File: src/rtl/rv32i_prog_loader.sv
`default_nettype none
// ============================================================================
// rv32i_prog_loader : streams IMEM/DMEM images into the RV32i core, runs it,
// then dumps a data-memory window. Optional watchdog: RV32I_LOADER_TIMEOUT_EN.
// Revision 1.0
// ============================================================================
module rv32i_prog_loader #(
  parameter int unsigned IMEM_WORDS  = 1024,
  parameter int unsigned DMEM_WORDS  = 1024,
  parameter int unsigned DUMP_WORDS  = 16,
  parameter int unsigned TIMEOUT_CYC = 1_000_000
) (
  input  logic        clk,
  input  logic        rst,
  input  logic        go,
  input  logic        s_valid,
  output logic        s_ready,
  input  logic [31:0] s_data,
  input  logic        s_last,
  output logic        m_valid,
  input  logic        m_ready,
  output logic [31:0] m_data,
  output logic        m_last,
  output logic        CFG_wea_in,
  output logic [31:0] CFG_addr_in,
  output logic [31:0] CFG_dina_in,
  output logic        LDM_wea_in,
  output logic [31:0] LDM_addra_in,
  output logic [31:0] LDM_dina_in,
  input  logic [31:0] LDM_douta_out,
  output logic        start_in,
  input  logic        Met_jr_ra,
  output logic        busy,
  output logic        done,
  output logic        ovf_err,
  output logic        timeout_err
);

  typedef enum logic [2:0] {
    S_IDLE      = 3'd0,
    S_LOAD_I    = 3'd1,
    S_LOAD_D    = 3'd2,
    S_RUN       = 3'd3,
    S_DUMP_RD   = 3'd4,
    S_DUMP_WAIT = 3'd5,
    S_DUMP_OUT  = 3'd6,
    S_FIN       = 3'd7
  } state_t;

  state_t      state_q, state_d;
  logic [31:0] icnt_q, icnt_d;
  logic [31:0] dcnt_q, dcnt_d;
  logic        cfg_wea_q, cfg_wea_d;
  logic [31:0] cfg_addr_q, cfg_addr_d;
  logic [31:0] cfg_din_q, cfg_din_d;
  logic        ldm_wea_q, ldm_wea_d;
  logic [31:0] ldm_addr_q, ldm_addr_d;
  logic [31:0] ldm_din_q, ldm_din_d;
  logic [31:0] m_data_q, m_data_d;
  logic        ovf_q, ovf_d;
  logic        wd_fire;
  logic        seq_start;

  assign seq_start = (state_q == S_IDLE) && go;

`ifdef RV32I_LOADER_TIMEOUT_EN
  logic [31:0] run_cnt_q, run_cnt_d;
  logic        tmo_q, tmo_d;

  // run_cnt_q holds the number of RUN cycles already completed.
  assign wd_fire = (state_q == S_RUN) && (run_cnt_q == TIMEOUT_CYC - 32'd1);

  always_comb begin
    run_cnt_d = (state_q == S_RUN) ? run_cnt_q + 32'd1 : 32'd0;
    tmo_d     = tmo_q;
    if (seq_start)
      tmo_d = 1'b0;
    else if (wd_fire && !Met_jr_ra)
      tmo_d = 1'b1;
  end

  always_ff @(posedge clk) begin
    if (rst) begin
      run_cnt_q <= 32'd0;
      tmo_q     <= 1'b0;
    end else begin
      run_cnt_q <= run_cnt_d;
      tmo_q     <= tmo_d;
    end
  end

  assign timeout_err = tmo_q;
`else
  assign wd_fire     = 1'b0;
  assign timeout_err = 1'b0;
`endif

  always_comb begin
    state_d    = state_q;
    icnt_d     = icnt_q;
    dcnt_d     = dcnt_q;
    cfg_wea_d  = 1'b0;
    cfg_addr_d = cfg_addr_q;
    cfg_din_d  = cfg_din_q;
    ldm_wea_d  = 1'b0;
    ldm_addr_d = ldm_addr_q;
    ldm_din_d  = ldm_din_q;
    m_data_d   = m_data_q;
    ovf_d      = ovf_q;
    case (state_q)
      S_IDLE: begin
        if (go) begin
          state_d = S_LOAD_I;
          icnt_d  = 32'd0;
          dcnt_d  = 32'd0;
          ovf_d   = 1'b0;
        end
      end
      S_LOAD_I: begin
        if (s_valid) begin
          // Words beyond capacity are still consumed so the host stream stays aligned.
          if (icnt_q < IMEM_WORDS) begin
            cfg_wea_d  = 1'b1;
            cfg_addr_d = {icnt_q[29:0], 2'b00};
            cfg_din_d  = s_data;
            icnt_d     = icnt_q + 32'd1;
          end else begin
            ovf_d = 1'b1;
          end
          if (s_last)
            state_d = S_LOAD_D;
        end
      end
      S_LOAD_D: begin
        if (s_valid) begin
          if (dcnt_q < DMEM_WORDS) begin
            ldm_wea_d  = 1'b1;
            ldm_addr_d = {dcnt_q[29:0], 2'b00};
            ldm_din_d  = s_data;
            dcnt_d     = dcnt_q + 32'd1;
          end else begin
            ovf_d = 1'b1;
          end
          if (s_last)
            state_d = S_RUN;
        end
      end
      S_RUN: begin
        // dcnt is reused as the dump index, so rewind it on the way out.
        if (Met_jr_ra || wd_fire) begin
          state_d    = S_DUMP_RD;
          dcnt_d     = 32'd0;
          ldm_addr_d = 32'd0;
        end
      end
      S_DUMP_RD: begin
        state_d = S_DUMP_WAIT;
      end
      S_DUMP_WAIT: begin
        m_data_d = LDM_douta_out;
        state_d  = S_DUMP_OUT;
      end
      S_DUMP_OUT: begin
        if (m_ready) begin
          dcnt_d = dcnt_q + 32'd1;
          if (dcnt_q == DUMP_WORDS - 32'd1) begin
            state_d = S_FIN;
          end else begin
            state_d    = S_DUMP_RD;
            ldm_addr_d = {dcnt_q[29:0] + 30'd1, 2'b00};
          end
        end
      end
      S_FIN: begin
        state_d = S_IDLE;
      end
      default: begin
        state_d = S_IDLE;
      end
    endcase
  end

  always_ff @(posedge clk) begin
    if (rst) begin
      state_q    <= S_IDLE;
      icnt_q     <= 32'd0;
      dcnt_q     <= 32'd0;
      cfg_wea_q  <= 1'b0;
      cfg_addr_q <= 32'd0;
      cfg_din_q  <= 32'd0;
      ldm_wea_q  <= 1'b0;
      ldm_addr_q <= 32'd0;
      ldm_din_q  <= 32'd0;
      m_data_q   <= 32'd0;
      ovf_q      <= 1'b0;
    end else begin
      state_q    <= state_d;
      icnt_q     <= icnt_d;
      dcnt_q     <= dcnt_d;
      cfg_wea_q  <= cfg_wea_d;
      cfg_addr_q <= cfg_addr_d;
      cfg_din_q  <= cfg_din_d;
      ldm_wea_q  <= ldm_wea_d;
      ldm_addr_q <= ldm_addr_d;
      ldm_din_q  <= ldm_din_d;
      m_data_q   <= m_data_d;
      ovf_q      <= ovf_d;
    end
  end

  assign s_ready      = (state_q == S_LOAD_I) || (state_q == S_LOAD_D);
  assign m_valid      = (state_q == S_DUMP_OUT);
  assign m_last       = (state_q == S_DUMP_OUT) && (dcnt_q == DUMP_WORDS - 32'd1);
  assign m_data       = m_data_q;
  assign CFG_wea_in   = cfg_wea_q;
  assign CFG_addr_in  = cfg_addr_q;
  assign CFG_dina_in  = cfg_din_q;
  assign LDM_wea_in   = ldm_wea_q;
  assign LDM_addra_in = ldm_addr_q;
  assign LDM_dina_in  = ldm_din_q;
  assign start_in     = (state_q == S_RUN);
  assign busy         = (state_q != S_IDLE);
  assign done         = (state_q == S_FIN);
  assign ovf_err      = ovf_q;

endmodule
`default_nettype wire

File: config.mk
export PLATFORM = ihp-sg13g2
export DESIGN_NAME = rv32i_prog_loader
export DESIGN_NICKNAME = d
export VERILOG_FILES = /design/src/rtl/rv32i_prog_loader.sv
export SDC_FILE = /design/constraint.sdc
export NUM_CORES = 1
export LEC_CHECK = 0
export BUFFER_PORTS_ARGS = -buffer_cell sg13g2_buf_2
export CORE_ASPECT_RATIO = 0.6
export CORE_UTILIZATION = 40
export CTS_BUF_LIST = sg13g2_buf_8
export CTS_CLUSTER_SIZE = 7
export DETAILED_ROUTE_END_ITERATION = 8
export PLACE_DENSITY = 0.65
export REMOVE_ABC_BUFFERS = 1
export SETUP_SLACK_MARGIN = 0.02
export SYNTH_ARGS = -nofsm -noshare
export SYNTH_HDL_FRONTEND = slang
export SYNTH_SLANG_ARGS = --single-unit
File: constraint.sdc
create_clock -name clk -period 1.8 [get_ports clk]
set_input_delay 0.27 -clock clk [delete_from_list [all_inputs] [get_ports clk]]
set_output_delay 0.27 -clock clk [all_outputs]
set_load 0.005 [all_outputs]
==> reports/results.ini, run 1 <==
[pwr]
leakagePower_nw=1600
p_per_area_mw_per_mm2=468
peakVddDrop_mv=12.8

[yosys]
ys_seq_area_share_pct=56.2
synth_area_sq_mm=0.0197
synth_area_leader_cell=dfrbpq_1
synth_xor_area_share_pct=1.40
synth.area.top_cells=dfrbpq_1, nand2_1, a21oi_1
synthMuxAreaShare_pct=0.276
synth_compound_area_share_pct=11.8
syn_area_per_cell_sq_um=16.9
yosysWarnings=1
ys_seq_elements=226
synth_top_area_share_pct=56.2
syn_inst=1163
synth.distinct_cells=36
synth_comb_area_leader=simple AND/OR/NAND/NOR gates
synth-simple-area-share_pct=23.6

[global_route]
antenna_found_initial=0
metal3_usage_pct=15.5
grtUsagemetal2_pct=18.2
grt.overflow.total=0
grt_busiest_layer=Metal2
grt_max_degree=9
grt_pass1_vias=9873
grt_pass1_wl_um=65900
metal4_usage_pct=0
grt_use_total_pct=8.37

[die]
placeableCoreArea_sq_mm=0.0487
initial_core_util_pct=40.5
ios=241
fp-row-count=45
design.die.area_sq_mm=0.0665
die_h_um=207
die_x_um=322
tap_cells=0

[routing]
antenna_left=0
routedWlPerCell_um=25.5
via_per_inst=5.37
via_count=9121
routed_wl_um=43300
drt_iter0_drc=307
drc_errors=0
first_pass_iters=4

[finish]
final_cells=1697
area_growth_pct=25.3
antenna_cells=0
nFillCells=2861
nets=1762
drive_above_1_share_pct=20.3

[critical_path]
r2r_end=dcnt_q[31]
max_stage_delay_ps=220
crit_start=dcnt_q[12]
cp-endpoint=m_last
rr_worst_depth=6
path_cells=nor4_2, nand4_1, buf_1, nor2_2, and4_2, buf_2
crit_type=register to primary output
arrival_ps=1410
slowest_stage=dfrbpq_2
end_kind=primary output
start_kind=register
timing.rr.start=dcnt_q[2]
critPathMaxFanout=8
r2r_slack_ps=160
worstPathRequired_ps=1530

[clocking]
cts_tree=built
path_clk_slew_ps=30
cts_buffers=42
htree_levels=3
clk_latency_ps=290
cts_hold_buffers=0
root_buffer=buf_8
cts_buffer_depth=3
clock-sinks=226

[sta]
slew_viol_final=0
rsz0062_at_grt=yes
finalHoldViolations=0
min_period_ps=1680
fin_skew_ps=14.3
setup_violations=0
timing.final.crit_share_pct=93.2
max_clock_freq_mhz=596
tightest_slew_ps=296
holdWs_ps=155
max-slew-margin-rel_pct=88.2
drv_fanout=0

[placed_design]
portBuffers=235
placedCellCount=1641
gp_congestion=0.478
dp_hpwl_um=35100

[worst_hold_path]
hold_path_class=primary input to register
hold_depth=3

[run]
drv_cap=0

[outcome]
outcome=finished, final reports clean

layout by cell type (no fill, tap or decap), types with 11 or more instances in the layout:
cell,netlist,final
a21o_1,30,30
inv_1,29,29
a21oi_1,168,168
buf_8,12,53
dfrbpq_1,226,221
nand4_1,21,21
nand3_1,22,22
nor2b_1,14,14
nor4_2,11,16
nand2_1,265,265
and2_1,52,52
xnor2_1,12,12
tiehi,1,226
nor3_1,26,25
buf_2,33,253
buf_1,59,108
nor4_1,16,11
nor2_1,42,41
o21ai_1,30,30
worst min-delay path by stage:
stage          slack, ps         startpoint              end
6_report             160  LDM_douta_out[21]       m_data[21]
5_1_grt              110  LDM_douta_out[17]       m_data[17]
4_1_cts              120  LDM_douta_out[21]       m_data[21]
3_5_place_dp         260    CFG_addr_in[21]  CFG_addr_in[21]
3_3_place_gp         260    CFG_addr_in[28]  CFG_addr_in[28]
2_1_floorplan        250         icnt_q[25]       icnt_q[25]
flip-flops by register name (all words and copies together), names as in the netlist, 3 cells and up:
| register | count |
|---|---|
| CFG_addr_in | 30 |
| CFG_dina_in | 32 |
| LDM_addra_in | 30 |
| LDM_dina_in | 32 |
| dcnt_q | 32 |
| icnt_q | 32 |
| m_data | 32 |
| state_q | 3 |
stage by stage:
stage	setup TNS, ps	instance area, sq um	setup slack [ps]	util, %	power, mW
detailed placement	0	23400	112	48.1	8.23
global placement	0	23400	146	48.1	8.22
finish	0	24700	123	50.7	11.5
global route	-37.0	24700	-37.0	50.7	12.0
CTS	0	24600	44.9	50.5	11.6
floorplan	-106950	20200	-1620	-	7.67
power breakdown:
group | internal (mW) | switching [mW]
combinational | 0.404 | 0.653
clock | 2.00 | 1.38
sequential | 7.03 | 0.0755
total | 9.44 | 2.10
cells in the mapped netlist:
master	instances
a21o_1	30
a21oi_1	168
a21oi_2	2
a221oi_1	4
a22oi_1	6
and2_1	52
and3_1	7
and4_1	8
and4_2	1
buf_1	59
buf_2	33
buf_4	10
buf_8	12
dfrbpq_1	226
inv_1	29
mux2_1	3
nand2_1	265
nand2_2	3
nand2b_1	10
nand3_1	22
nand3b_1	8
nand4_1	21
nor2_1	42
nor2b_1	14
nor3_1	26
nor3_2	4
nor4_1	16
nor4_2	11
o21ai_1	30
or2_1	10
or3_1	4
or4_1	6
tiehi	1
tielo	1
xnor2_1	12
xor2_1	7
layer usage:
metal	part of all wire, %	routed length, um	vias to the layer above
Metal3	50	21600	73
Metal1	-	-	4891
Metal4	0.71	308	7
Metal5	0.028	12	-
Metal2	49	21400	4150
logic make-up (layout without fill, tap and decap cells):
group           after synthesis  count (layout)
buf+inv                     143             448
mux                           3               3
xor+xnor                     19              19
simple gates                530             530
flops                       226             226
other cells                   2             231
compound gates              240             240
layout make-up:
cell class                 count  area (sq um)  share of cell area (%)
clock buffer                  49          1160                    4.68
inverter                      29           158                   0.639
tie                          231          1680                    6.79
timing repair buffer         369          3230                    13.1
multi-input combinational    792          7370                    29.9
sequential                   226         11100                    44.9
clock inverter                 1          10.9                  0.0441
what timing repair did:
action,in CTS,in global routing
gates resized for setup,1,15
setup buffers,1,5
pin swaps,1,6
gates cloned,0,0
endpoints found under the setup margin,1,55
critical path, delay by kind of cell, from the launching register on:
family                 cells  cell delay (ps)
flip-flops                 1              220
buffers and inverters      2              220
AND/OR/NAND/NOR            4              680
(Power assumes the default switching activity.)
==> run 2: changes to the inputs <==
Settings changed: CELL_PAD_IN_SITES_DETAIL_PLACEMENT set to 0, CELL_PAD_IN_SITES_GLOBAL_PLACEMENT set to 1, PLACE_DENSITY 0.65 to 0.79, SKIP_LAST_GASP set to 1.
==> reports/results.ini, run 2 (synthesis gave the netlist of run 1 again) <==
[outcome]
outcome=finished, final reports clean  ; unchanged

[finish]
nets=1761  ; was 1762
antenna_cells=0  ; unchanged
drive_above_1_share_pct=20.1  ; was 20.3%
area_growth_pct=25.0  ; was 25.3%
final_cell_mix=nand2_1, buf_2, dfrbpq_1, tiehi, a21oi_1  ; was nand2_1, buf_2, tiehi
nFillCells=2850  ; was 2861
final_common_cell=nand2_1  ; unchanged

[routing]
drt_iter0_drc=369  ; was 307
antenna_left=0  ; unchanged
via_per_inst=5.41  ; was 5.37
routed_wl_um=44600  ; was 43300 um
routedWlPerCell_um=26.3  ; was 25.5 um
first_pass_iters=4  ; unchanged
drc_errors=0  ; unchanged
via_count=9172  ; was 9121

[sta]
max_clock_freq_mhz=591  ; was 596 MHz
fin_skew_ps=9.49  ; was 14.3 ps
max-slew-margin-rel_pct=86.4  ; was 88.2%
holdWs_ps=156  ; was 155 ps
rsz0062_at_grt=yes  ; unchanged
finalHoldViolations=0  ; unchanged
min_period_ps=1690  ; was 1680 ps
slew_viol_final=0  ; unchanged
worst_slack_ps=109  ; was 123 ps
setup_violations=0  ; unchanged
tightest_slew_ps=342  ; was 296 ps
drv_fanout=0  ; unchanged
timing.final.crit_share_pct=94.0  ; was 93.2%

[critical_path]
slowest_stage=or4_2  ; was dfrbpq_2
crit_type=register to register  ; was register to primary output
critPathMaxFanout=8  ; unchanged
end_kind=register  ; was primary output
arrival_ps=1860  ; was 1410 ps
crit_path_frequent_cell=buf_1
path_cells=nor4_2, buf_1, and4_1, a21oi_1, or4_2, buf_1, nor3_1, a21o_1  ; was nor4_2, nand4_1, buf_1, nor2_2, and4_2, buf_2
start_kind=register  ; unchanged
max_stage_delay_ps=360  ; was 220 ps
cp_num_buf_inv=2  ; unchanged
worstPathRequired_ps=1970  ; was 1530 ps
cp_top_family=simple AND/OR/NAND/NOR gates  ; unchanged

[run]
drv_cap=0  ; unchanged

[global_route]
grt_max_degree=9  ; unchanged
grt.overflow.total=0  ; unchanged
antenna_found_initial=0  ; unchanged
grt_use_total_pct=8.56  ; was 8.37%
grt_pass1_vias=9876  ; was 9873
grt_pass1_wl_um=66500  ; was 65900 um

[pwr]
leakagePower_nw=1610  ; was 1600 nW
p_per_area_mw_per_mm2=468  ; about the same
total_power_mw=11.5  ; about the same
peakVddDrop_mv=11.4  ; was 12.8 mV

[clocking]
cts_tree=built  ; unchanged
htree_levels=3  ; unchanged
clock-sinks=226  ; unchanged
cts_buffer_depth=3  ; unchanged
root_buffer=buf_8  ; unchanged
clk_latency_ps=290  ; about the same
path_clk_slew_ps=30  ; about the same
cts_buffers=42  ; unchanged

[worst_hold_path]
hold_path_class=primary input to register  ; unchanged

[die]
tap_cells=0  ; unchanged
initial_core_util_pct=40.5  ; unchanged
placeableCoreArea_sq_mm=0.0487  ; unchanged
die_h_um=207  ; unchanged
ios=241  ; unchanged
die_x_um=322  ; unchanged
fp-row-count=45  ; unchanged
design.die.area_sq_mm=0.0665  ; unchanged

[placed_design]
portBuffers=235  ; unchanged
pre_cts_ws_ps=78.1  ; was 112 ps
gp_congestion=0.485  ; was 0.478
dp_hpwl_um=36300  ; was 35100 um

[run 2: cell count changes in the layout (fill, tap and decap cells not counted)]
cell,change
dfrbpq_2,-5
buf_1,-1
nor3_1,+1
or4_2,+1
buf_4,-1
a21oi_2,+1
buf_2,+3
buf_8,-2
nor3_2,-1
or4_1,-1
dfrbpq_1,+5
a21oi_1,-1
[run 2: per-layer routing]
| metal | routed length (um) | global-route usage [%] | share of wire [%] | vias up |
|---|---|---|---|---|
| Metal2 | 21200 | 17.9 | 48 | 4183 |
| Metal3 | 22800 | 16.4 | 51 | 90 |
| Metal1 | - | - | - | 4897 |
| Metal4 | 455 | 0 | 1.0 | 2 |
| Metal5 | 43 | 0 | 0.096 | - |
[run 2: final cells by class]
type,instances,area [sq um],area share [%]
sequential,226,11100,44.9
multi-input combinational,792,7370,29.9
timing repair buffer,368,3190,12.9
tie,231,1680,6.81
clock buffer,49,1160,4.69
inverter,29,158,0.641
clock inverter,1,10.9,0.0442
[run 2: report_power, final]
group	switching (mW)	total, mW	internal (mW)
clock	1.34	3.35	2.00
sequential	0.0689	7.10	7.03
combinational	0.674	1.07	0.400
[run 2: path summary, 6_finish.rpt]
| check | from | endpoint | depth (start not counted) | slack [ps] |
|---|---|---|---|---|
| worst max register to register | dcnt_q[26] | dcnt_q[3] | 8 | 110 |
| worst min register to register | CFG_addr_in[22] | CFG_addr_in[22] | 1 | 270 |
| worst min-delay path | LDM_douta_out[4] | m_data[4] | 3 | 160 |
| worst max-delay path | dcnt_q[26] | dcnt_q[3] | 8 | 110 |
[run 2: stage by stage]
stage          setup TNS [ps]  util [%]  instance area, sq um  std cells
2_1_floorplan         -106950         -                 20200       1278
3_3_place_gp                0      47.9                 23300       1640
3_5_place_dp                0      47.9                 23300       1640
4_1_cts                     0      50.4                 24500       1691
5_1_grt                 -3.30      50.6                 24600       1696
6_report                    0      50.6                 24600       1696
[run 2: worst register-to-register path, stage by stage (launching register included)]
cell      delay [ps]
dfrbpq_1         230
nor4_2           230
buf_1            130
and4_1           180
a21oi_1          130
or4_2            360
buf_1            140
nor3_1            90
a21o_1           100
[run 2: timing repair]
item                       4_1_cts  5_1_grt
hold buffers                     0        0
resized for setup                1       16
setup buffers                    1        5
setup endpoints to repair        1      110
pin swaps                        1        4
==> run 3: changes to the inputs <==
Settings changed: CORE_UTILIZATION 40 to 45, PLACE_DENSITY 0.79 to 0.87.
==> reports/results.ini, run 3 (synthesis gave the netlist of run 1 again) <==
[critical_path]
rr_worst_depth=8  ; unchanged
r2r_slack_ps=80  ; was 110 ps
max_stage_delay_ps=260  ; was 360 ps
timing.rr.start=state_q[1]  ; was dcnt_q[26]
start_kind=register  ; unchanged
critPathMaxFanout=8  ; unchanged
r2r_end=dcnt_q[24]  ; was dcnt_q[3]
worstPathRequired_ps=1960  ; was 1970 ps
slowest_stage=nand2b_1  ; was or4_2
arrival_ps=1890  ; was 1860 ps
crit_type=register to register  ; unchanged
end_kind=register  ; unchanged
path_cells=buf_1, nand2b_1, a221oi_1, a21oi_1, buf_1, buf_1, a21oi_1, a21oi_1  ; was nor4_2, buf_1, and4_1, a21oi_1, or4_2, buf_1, nor3_1, a21o_1

[finish]
area_growth_pct=24.8  ; was 25.0%
nets=1756  ; was 1761
final_cell_mix=nand2_1, buf_2, dfrbpq_1, tiehi, a21oi_1  ; unchanged
multi_input_area_sq_mm=0.00737  ; about the same
seq_area_sq_mm=0.0111  ; unchanged
antenna_cells=0  ; unchanged
final_cells=1691  ; was 1696
finalInstanceArea_sq_mm=0.0246  ; about the same
nFillCells=2379  ; was 2850
final_common_cell=nand2_1  ; unchanged
drive_above_1_share_pct=19.8  ; was 20.1%

[sta]
holdWs_ps=159  ; was 156 ps
drv_fanout=0  ; unchanged
tightest_slew_ps=391  ; was 342 ps
rsz0062_at_grt=yes  ; unchanged
finalHoldViolations=0  ; unchanged
max-slew-margin-rel_pct=84.4  ; was 86.4%
timing.final.crit_share_pct=95.7  ; was 94.0%
slew_viol_final=0  ; unchanged
min_period_ps=1720  ; was 1690 ps
fin_skew_ps=14.8  ; was 9.49 ps
max_clock_freq_mhz=580  ; was 591 MHz
setup_violations=0  ; unchanged

[routing]
drt_iter0_drc=431  ; was 369
drc_errors=0  ; unchanged
first_pass_iters=6  ; was 4
routed_wl_um=43800  ; was 44600 um
antenna_left=0  ; unchanged
via_count=9140  ; was 9172
routedWlPerCell_um=25.9  ; was 26.3 um
via_per_inst=5.41  ; about the same

[pwr]
swShare_pct=18.4  ; was 18.1%
p_per_area_mw_per_mm2=470  ; was 468 mW/mm^2
peakVddDrop_mv=11.8  ; was 11.4 mV
switching_power_mw=2.12  ; was 2.08 mW
total_power_mw=11.6  ; was 11.5 mW
leakagePower_nw=1250  ; was 1610 nW
power_frac_seq_pct=61.5  ; was 61.6%
p_clk_share_pct=29.2  ; was 29.0%
p_comb_share_pct=9.3  ; about the same
intPower_mw=9.43  ; was 9.44 mW

[clocking]
root_buffer=buf_8  ; unchanged
path_clk_slew_ps=30  ; about the same
cts_tree=built  ; unchanged
cts_buffers=42  ; unchanged
cts_hold_buffers=0  ; unchanged
htree_levels=3  ; unchanged
cts_buffer_depth=3  ; unchanged
clock-sinks=226  ; unchanged
clk_latency_ps=290  ; about the same

[global_route]
grt_pass1_wl_um=66100  ; was 66500 um
grt.overflow.total=0  ; unchanged
antenna_found_initial=0  ; unchanged
grt_max_degree=9  ; unchanged
grt_use_total_pct=9.31  ; was 8.56%
grt_pass1_vias=9602  ; was 9876

[worst_hold_path]
hold_path_class=primary input to register  ; unchanged
min_from=LDM_douta_out[31]  ; was LDM_douta_out[4]
holdPathEnd=m_data[31]  ; was m_data[4]
hold_depth=3  ; unchanged

[die]
die_x_um=305  ; was 322 um
ios=241  ; unchanged
die_h_um=197  ; was 207 um
placeableCoreArea_sq_mm=0.0428  ; was 0.0487 sq mm
tap_cells=0  ; unchanged
initial_core_util_pct=46.0  ; was 40.5%
design.die.area_sq_mm=0.0601  ; was 0.0665 sq mm
fp-row-count=42  ; was 45

[placed_design]
dp_hpwl_um=35300  ; was 36300 um
placedCellCount=1636  ; was 1640
portBuffers=235  ; unchanged
placedInstanceArea_sq_mm=0.0233  ; about the same
gp_congestion=0.480  ; was 0.485

[run]
drv_cap=0  ; unchanged

[outcome]
outcome=finished, final reports clean  ; unchanged

-- run 3: worst max path at each step --
stage | slack [ps] | from | endpoint
finish | 80 | state_q[1] | dcnt_q[24]
global route | -10 | dcnt_q[27] | m_last
CTS | 60 | dcnt_q[20] | m_last
detailed placement | 110 | icnt_q[10] | icnt_q[13]
global placement | 130 | dcnt_q[2] | LDM_addra_in[25]
floorplan | -1620 | icnt_q[10] | icnt_q[8]
-- run 3: layout make-up --
class / count / share of cell area [%]
tie cells: 231 / 6.82
clock inverters: 1 / 0.0443
repair buffers: 363 / 12.8
clock buffers: 49 / 4.70
inverters: 29 / 0.642
multi-input cells: 792 / 30.0
flip-flops and latches: 226 / 45.0
-- run 3: timing repair --
action,CTS,global route
pin swaps,1,6
setup buffers,1,4
setup endpoints to repair,1,60
resized for setup,1,12
hold endpoints to repair,0,0
-- run 3: worst max-delay path, delay by kind of cell, from the launching register on --
kind	cells	cell delay, ps
compound gates	4	590
buf+inv	3	540
simple gates	1	260
flops	1	220
-- run 3: power by group through the flow --
stage,logic [mW],clock network (mW),registers (mW)
2_1_floorplan,0.499,0,7.17
3_3_place_gp,1.05,0,7.17
3_5_place_dp,1.06,0,7.17
4_1_cts,1.07,3.43,7.10
5_1_grt,1.20,3.62,7.11
6_report,1.08,3.38,7.10
-- run 3: layer usage --
metal   vias to the layer above  global-route usage [%]  wire length, um
Metal3                      113                    16.8            21400
Metal2                     4136                    20.7            22000
Metal4                        5                       0              454
Metal1                     4886                       -                -
Metal5                        -                       0               24
-- run 3: per-stage QoR --
stage | setup slack (ps) | setup TNS [ps] | util, %
3_3_place_gp | 133 | 0 | 54.4
6_report | 76.6 | 0 | 57.4
2_1_floorplan | -1620 | -106950 | -
3_5_place_dp | 107 | 0 | 54.4
4_1_cts | 61.9 | 0 | 57.2
5_1_grt | -13.1 | -13.1 | 57.4
